## config.mk

```make
export PLATFORM = ihp-sg13g2
export DESIGN_NAME = silife_grid_wh_flat
export DESIGN_NICKNAME = d
export VERILOG_FILES = /design/src/rtl/silife_grid_wh_if.sv /design/src/rtl/silife_grid_wh.sv /design/src/flat_wrapper.sv
export SDC_FILE = /design/constraint.sdc
export NUM_CORES = 1
export LEC_CHECK = 0
export BUFFER_PORTS_ARGS = -buffer_cell sg13g2_buf_4
export CORE_AREA = 20 20 414 417
export DETAILED_ROUTE_END_ITERATION = 12
export DIE_AREA = 0 0 434 437
export HOLD_SLACK_MARGIN = 0.02
export PLACE_DENSITY = 0.42
export SLEW_MARGIN = 20
export SYNTH_ARGS = -nofsm -noshare
export SYNTH_HDL_FRONTEND = slang
export SYNTH_SLANG_ARGS = --single-unit
```

## constraint.sdc

```tcl
create_clock -name clk -period 3.1 [get_ports clk]
set_input_delay 0.62 -clock clk [delete_from_list [all_inputs] [get_ports clk]]
set_output_delay 0.62 -clock clk [all_outputs]
set_load 0.005 [all_outputs]
```

## src/rtl/silife_grid_wh_if.sv

```systemverilog
// Row-access, status and tiling-edge signals of one silife_grid_wh tile.
// The grid drives the slave side; the host/neighbour logic drives the master side.
interface silife_grid_wh_if #(
  parameter int unsigned WIDTH     = 8,
  parameter int unsigned HEIGHT    = 8,
  parameter int unsigned GEN_WIDTH = 16,
  parameter int unsigned ROW_BITS  = $clog2(HEIGHT)
);
  logic                 enable;
  logic                 wrap;
  logic                 gen_clear;
  logic [ROW_BITS-1:0]  row_select;
  logic [WIDTH-1:0]     set_cells;
  logic [WIDTH-1:0]     clear_cells;
  logic [WIDTH-1:0]     cells;
  logic [GEN_WIDTH-1:0] generation;
  logic                 stable;
  logic [WIDTH-1:0]     i_n, i_s, o_n, o_s;
  logic [HEIGHT-1:0]    i_w, i_e, o_w, o_e;
  logic                 i_nw, i_ne, i_sw, i_se;
  logic                 o_nw, o_ne, o_sw, o_se;

  modport master (
    output enable, wrap, gen_clear, row_select, set_cells, clear_cells,
    output i_n, i_s, i_w, i_e, i_nw, i_ne, i_sw, i_se,
    input  cells, generation, stable,
    input  o_n, o_s, o_w, o_e, o_nw, o_ne, o_sw, o_se
  );

  modport slave (
    input  enable, wrap, gen_clear, row_select, set_cells, clear_cells,
    input  i_n, i_s, i_w, i_e, i_nw, i_ne, i_sw, i_se,
    output cells, generation, stable,
    output o_n, o_s, o_w, o_e, o_nw, o_ne, o_sw, o_se
  );
endinterface

```

## src/rtl/silife_grid_wh.sv

```systemverilog
// WIDTH x HEIGHT Game-of-Life array (B3/S23) with row set/clear, generation counter and
// stable flag. Define SILIFE_WRAP_EN to honour the wrap (torus) input.
module silife_grid_wh #(
  parameter int unsigned WIDTH     = 8,
  parameter int unsigned HEIGHT    = 8,
  parameter int unsigned GEN_WIDTH = 16,
  parameter int unsigned ROW_BITS  = $clog2(HEIGHT)
) (
  input logic              clk,
  input logic              reset,
  silife_grid_wh_if.slave  bus
);
  localparam int unsigned N = WIDTH * HEIGHT;

  logic [N-1:0]                 cells_q, cells_d, step;
  logic [GEN_WIDTH-1:0]         gen_q, gen_d;
  logic                         stable_q, stable_d;
  logic                         row_valid, write_any;
  logic [WIDTH-1:0]             edge_n, edge_s, nb_n, nb_s;
  logic [HEIGHT-1:0]            edge_w, edge_e, nb_w, nb_e;
  logic                         nb_nw, nb_ne, nb_sw, nb_se;
  logic [HEIGHT+1:0][WIDTH+1:0] ext;
  logic [3:0]                   cnt;

  assign row_valid = 32'(bus.row_select) < HEIGHT;
  assign write_any = row_valid && ((|bus.set_cells) || (|bus.clear_cells));

  assign edge_n = cells_q[0 +: WIDTH];
  assign edge_s = cells_q[(HEIGHT-1)*WIDTH +: WIDTH];
  always_comb begin
    edge_w = '0;
    edge_e = '0;
    for (int r = 0; r < HEIGHT; r++) begin
      edge_w[r] = cells_q[r*WIDTH];
      edge_e[r] = cells_q[r*WIDTH + WIDTH - 1];
    end
  end

`ifdef SILIFE_WRAP_EN
  // Torus: each edge sees the opposite edge of this same array.
  always_comb begin
    nb_n  = bus.i_n;
    nb_s  = bus.i_s;
    nb_w  = bus.i_w;
    nb_e  = bus.i_e;
    nb_nw = bus.i_nw;
    nb_ne = bus.i_ne;
    nb_sw = bus.i_sw;
    nb_se = bus.i_se;
    if (bus.wrap) begin
      nb_n  = edge_s;
      nb_s  = edge_n;
      nb_w  = edge_e;
      nb_e  = edge_w;
      nb_nw = cells_q[N-1];
      nb_ne = cells_q[(HEIGHT-1)*WIDTH];
      nb_sw = cells_q[WIDTH-1];
      nb_se = cells_q[0];
    end
  end
`else
  logic unused_wrap;
  assign unused_wrap = bus.wrap;
  assign nb_n  = bus.i_n;
  assign nb_s  = bus.i_s;
  assign nb_w  = bus.i_w;
  assign nb_e  = bus.i_e;
  assign nb_nw = bus.i_nw;
  assign nb_ne = bus.i_ne;
  assign nb_sw = bus.i_sw;
  assign nb_se = bus.i_se;
`endif

  // Array padded with a one-cell neighbour ring so every cell sees a full 3x3 window.
  always_comb begin
    ext = '0;
    for (int r = 0; r < HEIGHT; r++) begin
      for (int c = 0; c < WIDTH; c++) begin
        ext[r+1][c+1] = cells_q[r*WIDTH + c];
      end
      ext[r+1][0]       = nb_w[r];
      ext[r+1][WIDTH+1] = nb_e[r];
    end
    for (int c = 0; c < WIDTH; c++) begin
      ext[0][c+1]        = nb_n[c];
      ext[HEIGHT+1][c+1] = nb_s[c];
    end
    ext[0][0]              = nb_nw;
    ext[0][WIDTH+1]        = nb_ne;
    ext[HEIGHT+1][0]       = nb_sw;
    ext[HEIGHT+1][WIDTH+1] = nb_se;
  end

  always_comb begin
    step = '0;
    cnt  = '0;
    for (int r = 0; r < HEIGHT; r++) begin
      for (int c = 0; c < WIDTH; c++) begin
        cnt = '0;
        for (int dr = 0; dr < 3; dr++) begin
          for (int dc = 0; dc < 3; dc++) begin
            if (!(dr == 1 && dc == 1)) cnt = cnt + {3'b000, ext[r+dr][c+dc]};
          end
        end
        step[r*WIDTH + c] = (cnt == 4'd3) || (ext[r+1][c+1] && (cnt == 4'd2));
      end
    end
  end

  // Row writes override stepping; set beats clear on the same bit.
  always_comb begin
    cells_d = bus.enable ? step : cells_q;
    for (int r = 0; r < HEIGHT; r++) begin
      if (row_valid && (bus.row_select == ROW_BITS'(r))) begin
        cells_d[r*WIDTH +: WIDTH] = bus.set_cells |
                                    (cells_d[r*WIDTH +: WIDTH] & ~bus.clear_cells);
      end
    end
  end

  always_comb begin
    gen_d    = gen_q;
    stable_d = stable_q;
    if (bus.gen_clear)   gen_d = '0;
    else if (bus.enable) gen_d = gen_q + 1'b1;
    if (write_any)       stable_d = 1'b0;
    else if (bus.enable) stable_d = (step == cells_q);
  end

  always_ff @(posedge clk) begin
    if (reset) begin
      cells_q  <= '0;
      gen_q    <= '0;
      stable_q <= 1'b0;
    end else begin
      cells_q  <= cells_d;
      gen_q    <= gen_d;
      stable_q <= stable_d;
    end
  end

  always_comb begin
    bus.cells = '0;
    for (int r = 0; r < HEIGHT; r++) begin
      if (row_valid && (bus.row_select == ROW_BITS'(r))) bus.cells = cells_q[r*WIDTH +: WIDTH];
    end
  end

  assign bus.generation = gen_q;
  assign bus.stable     = stable_q;
  assign bus.o_n        = edge_n;
  assign bus.o_s        = edge_s;
  assign bus.o_w        = edge_w;
  assign bus.o_e        = edge_e;
  assign bus.o_nw       = cells_q[0];
  assign bus.o_ne       = cells_q[WIDTH-1];
  assign bus.o_sw       = cells_q[(HEIGHT-1)*WIDTH];
  assign bus.o_se       = cells_q[N-1];
endmodule
```

## src/flat_wrapper.sv

```systemverilog
// flat-port wrapper written by rule: the top's interface ports become plain ports
module silife_grid_wh_flat 
#(
  parameter int unsigned WIDTH     = 8,
  parameter int unsigned HEIGHT    = 8,
  parameter int unsigned GEN_WIDTH = 16,
  parameter int unsigned ROW_BITS  = $clog2(HEIGHT)
)
  (clk, reset, bus_enable, bus_wrap, bus_gen_clear, bus_row_select, bus_set_cells, bus_clear_cells, bus_i_n, bus_i_s, bus_i_w, bus_i_e, bus_i_nw, bus_i_ne, bus_i_sw, bus_i_se, bus_cells, bus_generation, bus_stable, bus_o_n, bus_o_s, bus_o_w, bus_o_e, bus_o_nw, bus_o_ne, bus_o_sw, bus_o_se);
  silife_grid_wh_if #(.WIDTH(WIDTH), .HEIGHT(HEIGHT), .GEN_WIDTH(GEN_WIDTH), .ROW_BITS(ROW_BITS)) bus_i ();
  input logic clk;
  input logic reset;
  input wire logic [$bits(bus_i.enable)-1:0] bus_enable;
  input wire logic [$bits(bus_i.wrap)-1:0] bus_wrap;
  input wire logic [$bits(bus_i.gen_clear)-1:0] bus_gen_clear;
  input wire logic [$bits(bus_i.row_select)-1:0] bus_row_select;
  input wire logic [$bits(bus_i.set_cells)-1:0] bus_set_cells;
  input wire logic [$bits(bus_i.clear_cells)-1:0] bus_clear_cells;
  input wire logic [$bits(bus_i.i_n)-1:0] bus_i_n;
  input wire logic [$bits(bus_i.i_s)-1:0] bus_i_s;
  input wire logic [$bits(bus_i.i_w)-1:0] bus_i_w;
  input wire logic [$bits(bus_i.i_e)-1:0] bus_i_e;
  input wire logic [$bits(bus_i.i_nw)-1:0] bus_i_nw;
  input wire logic [$bits(bus_i.i_ne)-1:0] bus_i_ne;
  input wire logic [$bits(bus_i.i_sw)-1:0] bus_i_sw;
  input wire logic [$bits(bus_i.i_se)-1:0] bus_i_se;
  output wire logic [$bits(bus_i.cells)-1:0] bus_cells;
  output wire logic [$bits(bus_i.generation)-1:0] bus_generation;
  output wire logic [$bits(bus_i.stable)-1:0] bus_stable;
  output wire logic [$bits(bus_i.o_n)-1:0] bus_o_n;
  output wire logic [$bits(bus_i.o_s)-1:0] bus_o_s;
  output wire logic [$bits(bus_i.o_w)-1:0] bus_o_w;
  output wire logic [$bits(bus_i.o_e)-1:0] bus_o_e;
  output wire logic [$bits(bus_i.o_nw)-1:0] bus_o_nw;
  output wire logic [$bits(bus_i.o_ne)-1:0] bus_o_ne;
  output wire logic [$bits(bus_i.o_sw)-1:0] bus_o_sw;
  output wire logic [$bits(bus_i.o_se)-1:0] bus_o_se;
  assign bus_i.enable = bus_enable;
  assign bus_i.wrap = bus_wrap;
  assign bus_i.gen_clear = bus_gen_clear;
  assign bus_i.row_select = bus_row_select;
  assign bus_i.set_cells = bus_set_cells;
  assign bus_i.clear_cells = bus_clear_cells;
  assign bus_i.i_n = bus_i_n;
  assign bus_i.i_s = bus_i_s;
  assign bus_i.i_w = bus_i_w;
  assign bus_i.i_e = bus_i_e;
  assign bus_i.i_nw = bus_i_nw;
  assign bus_i.i_ne = bus_i_ne;
  assign bus_i.i_sw = bus_i_sw;
  assign bus_i.i_se = bus_i_se;
  assign bus_cells = bus_i.cells;
  assign bus_generation = bus_i.generation;
  assign bus_stable = bus_i.stable;
  assign bus_o_n = bus_i.o_n;
  assign bus_o_s = bus_i.o_s;
  assign bus_o_w = bus_i.o_w;
  assign bus_o_e = bus_i.o_e;
  assign bus_o_nw = bus_i.o_nw;
  assign bus_o_ne = bus_i.o_ne;
  assign bus_o_sw = bus_i.o_sw;
  assign bus_o_se = bus_i.o_se;
  silife_grid_wh #(.WIDTH(WIDTH), .HEIGHT(HEIGHT), .GEN_WIDTH(GEN_WIDTH), .ROW_BITS(ROW_BITS)) u_core (.clk(clk), .reset(reset), .bus(bus_i));
endmodule
```

==> impl_metrics.toml, run 1 <==
[status]
outcome = "complete, but fails checks"
violations = "fanout limit"

[sta]
relSlewSlack = 0.6758
layout_setup_ws_ps = 257.6
setup_tns_ps = 0
drv_fanout = 1
hold_viol = 0
rsz0062_at_grt = "no"
final.min_clock_period_ps = 2842
clock.fmax_ghz = 0.3518
period_share = 0.9169
slew_viol_final = 0
tightest_slew_ps = 813.0
setup_viol = 0
skew_ps = 12.49

[critical_path]
cp-end-kind = "register"
r2r_slack_ps = 260
crit_type = "reg -> reg"
cp_data_arrival_time_ps = 2960
start_kind = "register"
r2r-start = "u_core.cells_q[54]"
critPathMaxFanout = 8
reg2reg_to = "u_core.bus.stable"
worst_r2r_path_depth = 12
cp_data_required_time_ps = 3210
critPathLaunch = "u_core.cells_q[54]"

[pwr]
vdd_ir_drop_max_uv = 30690
cellLeakagePower_nw = 6926
power.density_nw_per_um2 = 420.8
comb_power_share = 0.817
switching_share = 0.5563
p_switching_mw = 10.51
internal_power_mw = 8.376
power_mw = 18.89
pwr-share-clk = 0.069
pwr-share-seq = 0.115

[cts]
clockBufferDepth = 2
clk_pin_slew_ps = 30
ctsHtreeMaxLevel = 4
cts_buffers = 17
clk_latency_ps = 250
cts-root-buf = "buf_16"
postCtsSetupBuffers = 0
cts_tree = "done"
cts.sinks = 81

[global_routing]
grt_max_degree = 17
overflow = 0
grt_usage = 0.1027
grt_pass1_vias = 28157
antenna_found_initial = 0
grt_pass1_wl_mm = 219.9

[synth]
yosys.area_share.simple = 0.3383
synth_top_cell_by_area = "xnor2_1"
ys_top_cells_by_area = "xnor2_1 11%, dfrbpq_1 9.2%, o21ai_1 8.2%"
yosys_register_bits = 81
ys_types = 38
synth_mux_area_frac = 0.02275
synth_xor_area_frac = 0.1359
synth_compound_area_frac = 0.2641
syn_area_per_cell_um2 = 10.82
synth_comb_area_leader = "simple AND/OR/NAND/NOR gates"
synth_ff_type = "dfrbpq_1"
synth_top_area_share = 0.1060
yosys_warnings = 1
syn-instance-count = 3989
netlist_area_um2 = 43160
synth_commonest_cells = "392 x o21ai_1, 386 x nor2_1, 340 x nand2_1, 315 x xnor2_1, 311 x a21oi_1"
synth.most_common_cell = "o21ai_1"
ys_seq_area_frac = 0.09195

[placement]
hpwl_mm = 128.3
dp_cells = 4171
gp_congestion = 0.5204
post-place-ws_ps = 107.1
port_buffers = 119

[hold_path]
hp-start = "u_core.bus.generation[15]"
whs_endpoint = "u_core.bus.generation[15]"
hold_class = "reg -> reg"
min_path_cells = 2

[die]
taps = 0
die_area_um2 = 189700
core_area_um2 = 154700
start_util = 0.2789
die_w_um = 434
ios = 121
rows = 104
fp.dieH_um = 437

[drt]
num_vias = 29223
routedWlPerCell_um = 36.38
drt-total-wl_mm = 152.9
vias_per_cell = 6.953
drcViolationCount = 0
first_pass_iters = 5
drtAntennaViolNets = 0
drt_iter0_markers = 1997

[cells_and_area]
num_antenna_cells = 0
nFillCells = 11187
fin_cells = 4203
final_nets = 4250
syn2layout_area_growth_pct = 4.032
layout-drive-gt1-share = 0.04425

[job]
cap_violations = 0
cells by family (layout without fill, tap and decap cells):
logic type,Yosys count,count (layout)
other,1,81
buffers and inverters,708,842
muxes,53,53
and+or+nand+nor,1639,1639
xor gates and xnor gates,404,404
AOI/OAI and AO/OA,1103,1103
DFF,81,81
placed cells by master (no fill, tap or decap), types with 3 or more instances in the layout:
cell type	instances
nor2_1	386
or2_1	89
dfrbpq_1	81
nand3b_1	23
a22oi_1	168
buf_1	559
xor2_1	89
nand3_1	159
nand4_1	101
mux2_1	52
and4_1	32
a221oi_1	136
a21o_1	95
xnor2_1	315
o21ai_1	392
nor3_2	3
a21oi_1	311
inv_1	107
or3_1	38
and3_1	41
tiehi	81
nand2_1	340
buf_4	120
inv_2	6
nor4_1	75
nor4_2	4
or4_1	20
and2_1	98
buf_16	17
nand2b_1	62
nor3_1	147
nor2b_1	19
buf_2	33
worst max-delay path: stages (launching register included):
cell	delay, ps
dfrbpq_1	320
buf_2	200
xnor2_1	260
xnor2_1	160
xnor2_1	180
nor3_1	70
and4_1	190
a21o_1	200
nor4_1	240
nand4_1	260
or4_1	300
or4_1	240
o21ai_1	90
what timing repair did:
action                     4_1_cts  5_1_grt
hold buffers                     0        0
setup endpoints to repair        0        1
resized for setup                0        2
cell type report:
type / instances / area (um^2) / share of cell area
Sequential cell: 81 / 3968 / 0.08838
Inverter: 98 / 544.3 / 0.01212
Clock inverter: 15 / 81.65 / 0.001818
Timing Repair Buffer: 712 / 6098 / 0.1358
Multi-Input combinational cell: 3199 / 32850 / 0.7316
Tie cell: 81 / 587.9 / 0.01309
Clock buffer: 17 / 771.1 / 0.01717
per-stage QoR:
stage / cell area (um^2) / hold WS (ps) / util
CTS: 44900 / 339.6 / 0.2902
finish: 44900 / 338.0 / 0.2902
detailed placement: 44040 / 328.0 / 0.2846
global placement: 44040 / 327.2 / 0.2846
global route: 44900 / 363.9 / 0.2902
floorplan: 43740 / 279.7 / -
flip-flops by register name, summed over array words and instances (netlist names):
| name | count |
|---|---|
| u_core.cells_q | 64 |
| u_core.bus.generation | 16 |
| u_core.bus.stable | 1 |
per-layer routing:
metal | vias up | track usage | wire length [um] | share of wire
Metal1 | 14286 | - | - | -
Metal2 | 13872 | 0.2382 | 72280 | 0.47
Metal3 | 1046 | 0.1749 | 71760 | 0.47
Metal4 | 19 | 0.003494 | 8477 | 0.055
Metal5 | - | 0.0004976 | 408 | 0.0027
worst max-delay path by stage:
stage | to | cells after the start
after CTS | u_core.bus.stable | 14
after floorplan | u_core.bus.stable | 11
after global placement | u_core.bus.stable | 12
after global routing | u_core.bus.stable | 14
after detailed placement | u_core.bus.stable | 13
final | u_core.bus.stable | 12
power by group through the flow:
stage / clock network (mW) / registers [mW] / logic (mW)
2_1_floorplan: 0 / 1.85 / 11.7
3_3_place_gp: 0 / 2.19 / 15.2
3_5_place_dp: 0 / 2.19 / 15.2
4_1_cts: 1.32 / 2.18 / 15.3
5_1_grt: 1.38 / 2.22 / 16.9
6_report: 1.30 / 2.17 / 15.4
Power figures use the tool's default switching activity.
==> run 2: changes to the inputs <==
--- a/config.mk
+++ b/config.mk
@@ -6,11 +6,11 @@
 export NUM_CORES = 1
 export LEC_CHECK = 0
 export BUFFER_PORTS_ARGS = -buffer_cell sg13g2_buf_4
-export CORE_AREA = 20 20 414 417
+export CORE_AREA = 20 20 346 349
 export DETAILED_ROUTE_END_ITERATION = 12
-export DIE_AREA = 0 0 434 437
+export DIE_AREA = 0 0 366 369
 export HOLD_SLACK_MARGIN = 0.02
-export PLACE_DENSITY = 0.42
+export PLACE_DENSITY = 0.57
 export SLEW_MARGIN = 20
 export SYNTH_ARGS = -nofsm -noshare
 export SYNTH_HDL_FRONTEND = slang
==> run 2 against run 1 <==
Clock power decreased by 3%. Cell area decreased by 0.58%. Via count increased by 0.27%. The flow still finishes with violations (fanout limit). Sequential power about the same.
==> impl_metrics.toml, run 2 (same netlist as run 1, synthesis figures left out) <==
[sta]
setup_viol = 0
layout_setup_ws_ps = 283.6
setup_tns_ps = 0
rsz0062_at_grt = "no"
slew_viol_final = 0
relSlewSlack = 0.7168
period_share = 0.9085
hold_viol = 0
skew_ps = 11.23
drv_fanout = 1
hold_ws_ps = 343.4
tightest_slew_ps = 710.0
final.min_clock_period_ps = 2816
clock.fmax_ghz = 0.3551

[cells_and_area]
final_nets = 4217
final_util = 0.4219
final_cell_area_um2 = 44640
num_antenna_cells = 0
layout-drive-gt1-share = 0.04245
largest-register = "u_core.cells_q"
largest_register_ff_count = 64
syn2layout_area_growth_pct = 3.426
layout_common_cells = "535 x buf_1, 392 x o21ai_1, 386 x nor2_1"
final_common_cell = "buf_1"

[drt]
wl_metal3_mm = 60.58
drcViolationCount = 0
routedWlPerCell_um = 32.09
vias_per_cell = 7.027
routedLengthmetal2_mm = 61.97
drt-total-wl_mm = 133.8
drt_iter0_markers = 2210
dr_wl_metal4_mm = 10.56
first_pass_iters = 7
drtAntennaViolNets = 0
topRoutingLayerUsed = "Metal5"
num_vias = 29301

[critical_path]
critPathMaxFanout = 7
crit_chain = "buf_1 -> xnor2_1 -> xnor2_1 -> o21ai_1 -> a221oi_1 -> a221oi_1 -> nand2_1 -> nor3_1 -> nand2b_1 -> nor4_1 -> nand4_1 -> o21ai_1"
crit_type = "reg -> reg"
slowest_stage = "xnor2_1"
cp_data_required_time_ps = 3210
critPathBufInv = 1
start_kind = "register"
cpLargestDelayFamily = "simple AND/OR/NAND/NOR gates"
cpPeakStageDelay_ps = 370
cp_data_arrival_time_ps = 2930
cp-end-kind = "register"

[die]
die_area_um2 = 135100
core_area_um2 = 105800
fp.dieH_um = 369
rows = 86
start_util = 0.4080
ios = 121
die_w_um = 366
taps = 0

[pwr]
p_switching_mw = 10.07
cellLeakagePower_nw = 3926
pwr-share-clk = 0.069
pwr-share-seq = 0.117
vdd_ir_drop_max_uv = 11110
power.density_nw_per_um2 = 411.6
comb_power_share = 0.814
switching_share = 0.5483
internal_power_mw = 8.296

[status]
violations = "fanout limit"
outcome = "complete, but fails checks"

[cts]
clockBufferDepth = 2
ctsHtreeMaxLevel = 4
clk_latency_ps = 250
ctsHoldBuffers = 0
cts_buffers = 17
clk_pin_slew_ps = 30
cts_tree = "done"
cts.sinks = 81
cts-root-buf = "buf_16"
cts_resized = 0
postCtsSetupBuffers = 0

[global_routing]
grt_pass1_vias = 27070
overflow = 0
grt_max_degree = 17
grt_usage = 0.1254
antenna_found_initial = 0
grt_pass1_wl_mm = 195.8

[placement]
postPlaceCellArea_um2 = 43790
gp_congestion = 0.5812
hpwl_mm = 111.5
port_buffers = 119
post-place-ws_ps = 172.4

[hold_path]
hold_class = "reg -> reg"

[job]
cap_violations = 0
run 2: cell types whose count changed in the layout (fill, tap and decap cells not counted):
| cell | change |
|---|---|
| buf_2 | -8 |
| buf_1 | -24 |
| buf_4 | -1 |
run 2: layout make-up:
type / instances / area, um^2
clock buffer: 17 / 771.1
clock inverter: 15 / 81.65
fill: 7149 / 61160
inverter: 98 / 544.3
multi-input combinational: 3199 / 32850
sequential: 81 / 3968
tie: 81 / 587.9
timing repair buffer: 679 / 5837
run 2: routing by layer:
metal	vias up	GRT usage
Metal1	14201	-
Metal2	13663	0.2956
Metal3	1398	0.2060
Metal4	39	0.007023
Metal5	-	0.001370
run 2: path summary, 6_finish.rpt:
| check | startpoint | to | slack (ps) | cells past startpoint |
|---|---|---|---|---|
| hold / removal | u_core.bus.generation[11] | u_core.bus.generation[11] | 340 | 2 |
| setup reg to reg | u_core.cells_q[21] | u_core.bus.stable | 280 | 12 |
| hold reg to reg | u_core.bus.generation[11] | u_core.bus.generation[11] | 340 | 2 |
| setup / recovery | u_core.cells_q[21] | u_core.bus.stable | 280 | 12 |
run 2: worst min-delay path, stage by stage (launching register included):
cell and delay (ps):
dfrbpq_1 190, xnor2_1 90, nor2_1 30
run 2: stage by stage:
stage	instances	total power [mW]
after floorplan	4069	13.57
after global placement	4138	16.69
after detailed placement	4138	16.74
after CTS	4170	18.08
after global routing	4170	19.80
final	4170	18.37
run 2: power groups by stage:
stage	Combinational, mW	Sequential, mW	Clock (mW)
detailed placement	14.6	2.16	0
finish	15.0	2.15	1.26
CTS	14.7	2.14	1.28
floorplan	11.7	1.85	0
global placement	14.5	2.15	0
global route	16.3	2.19	1.33
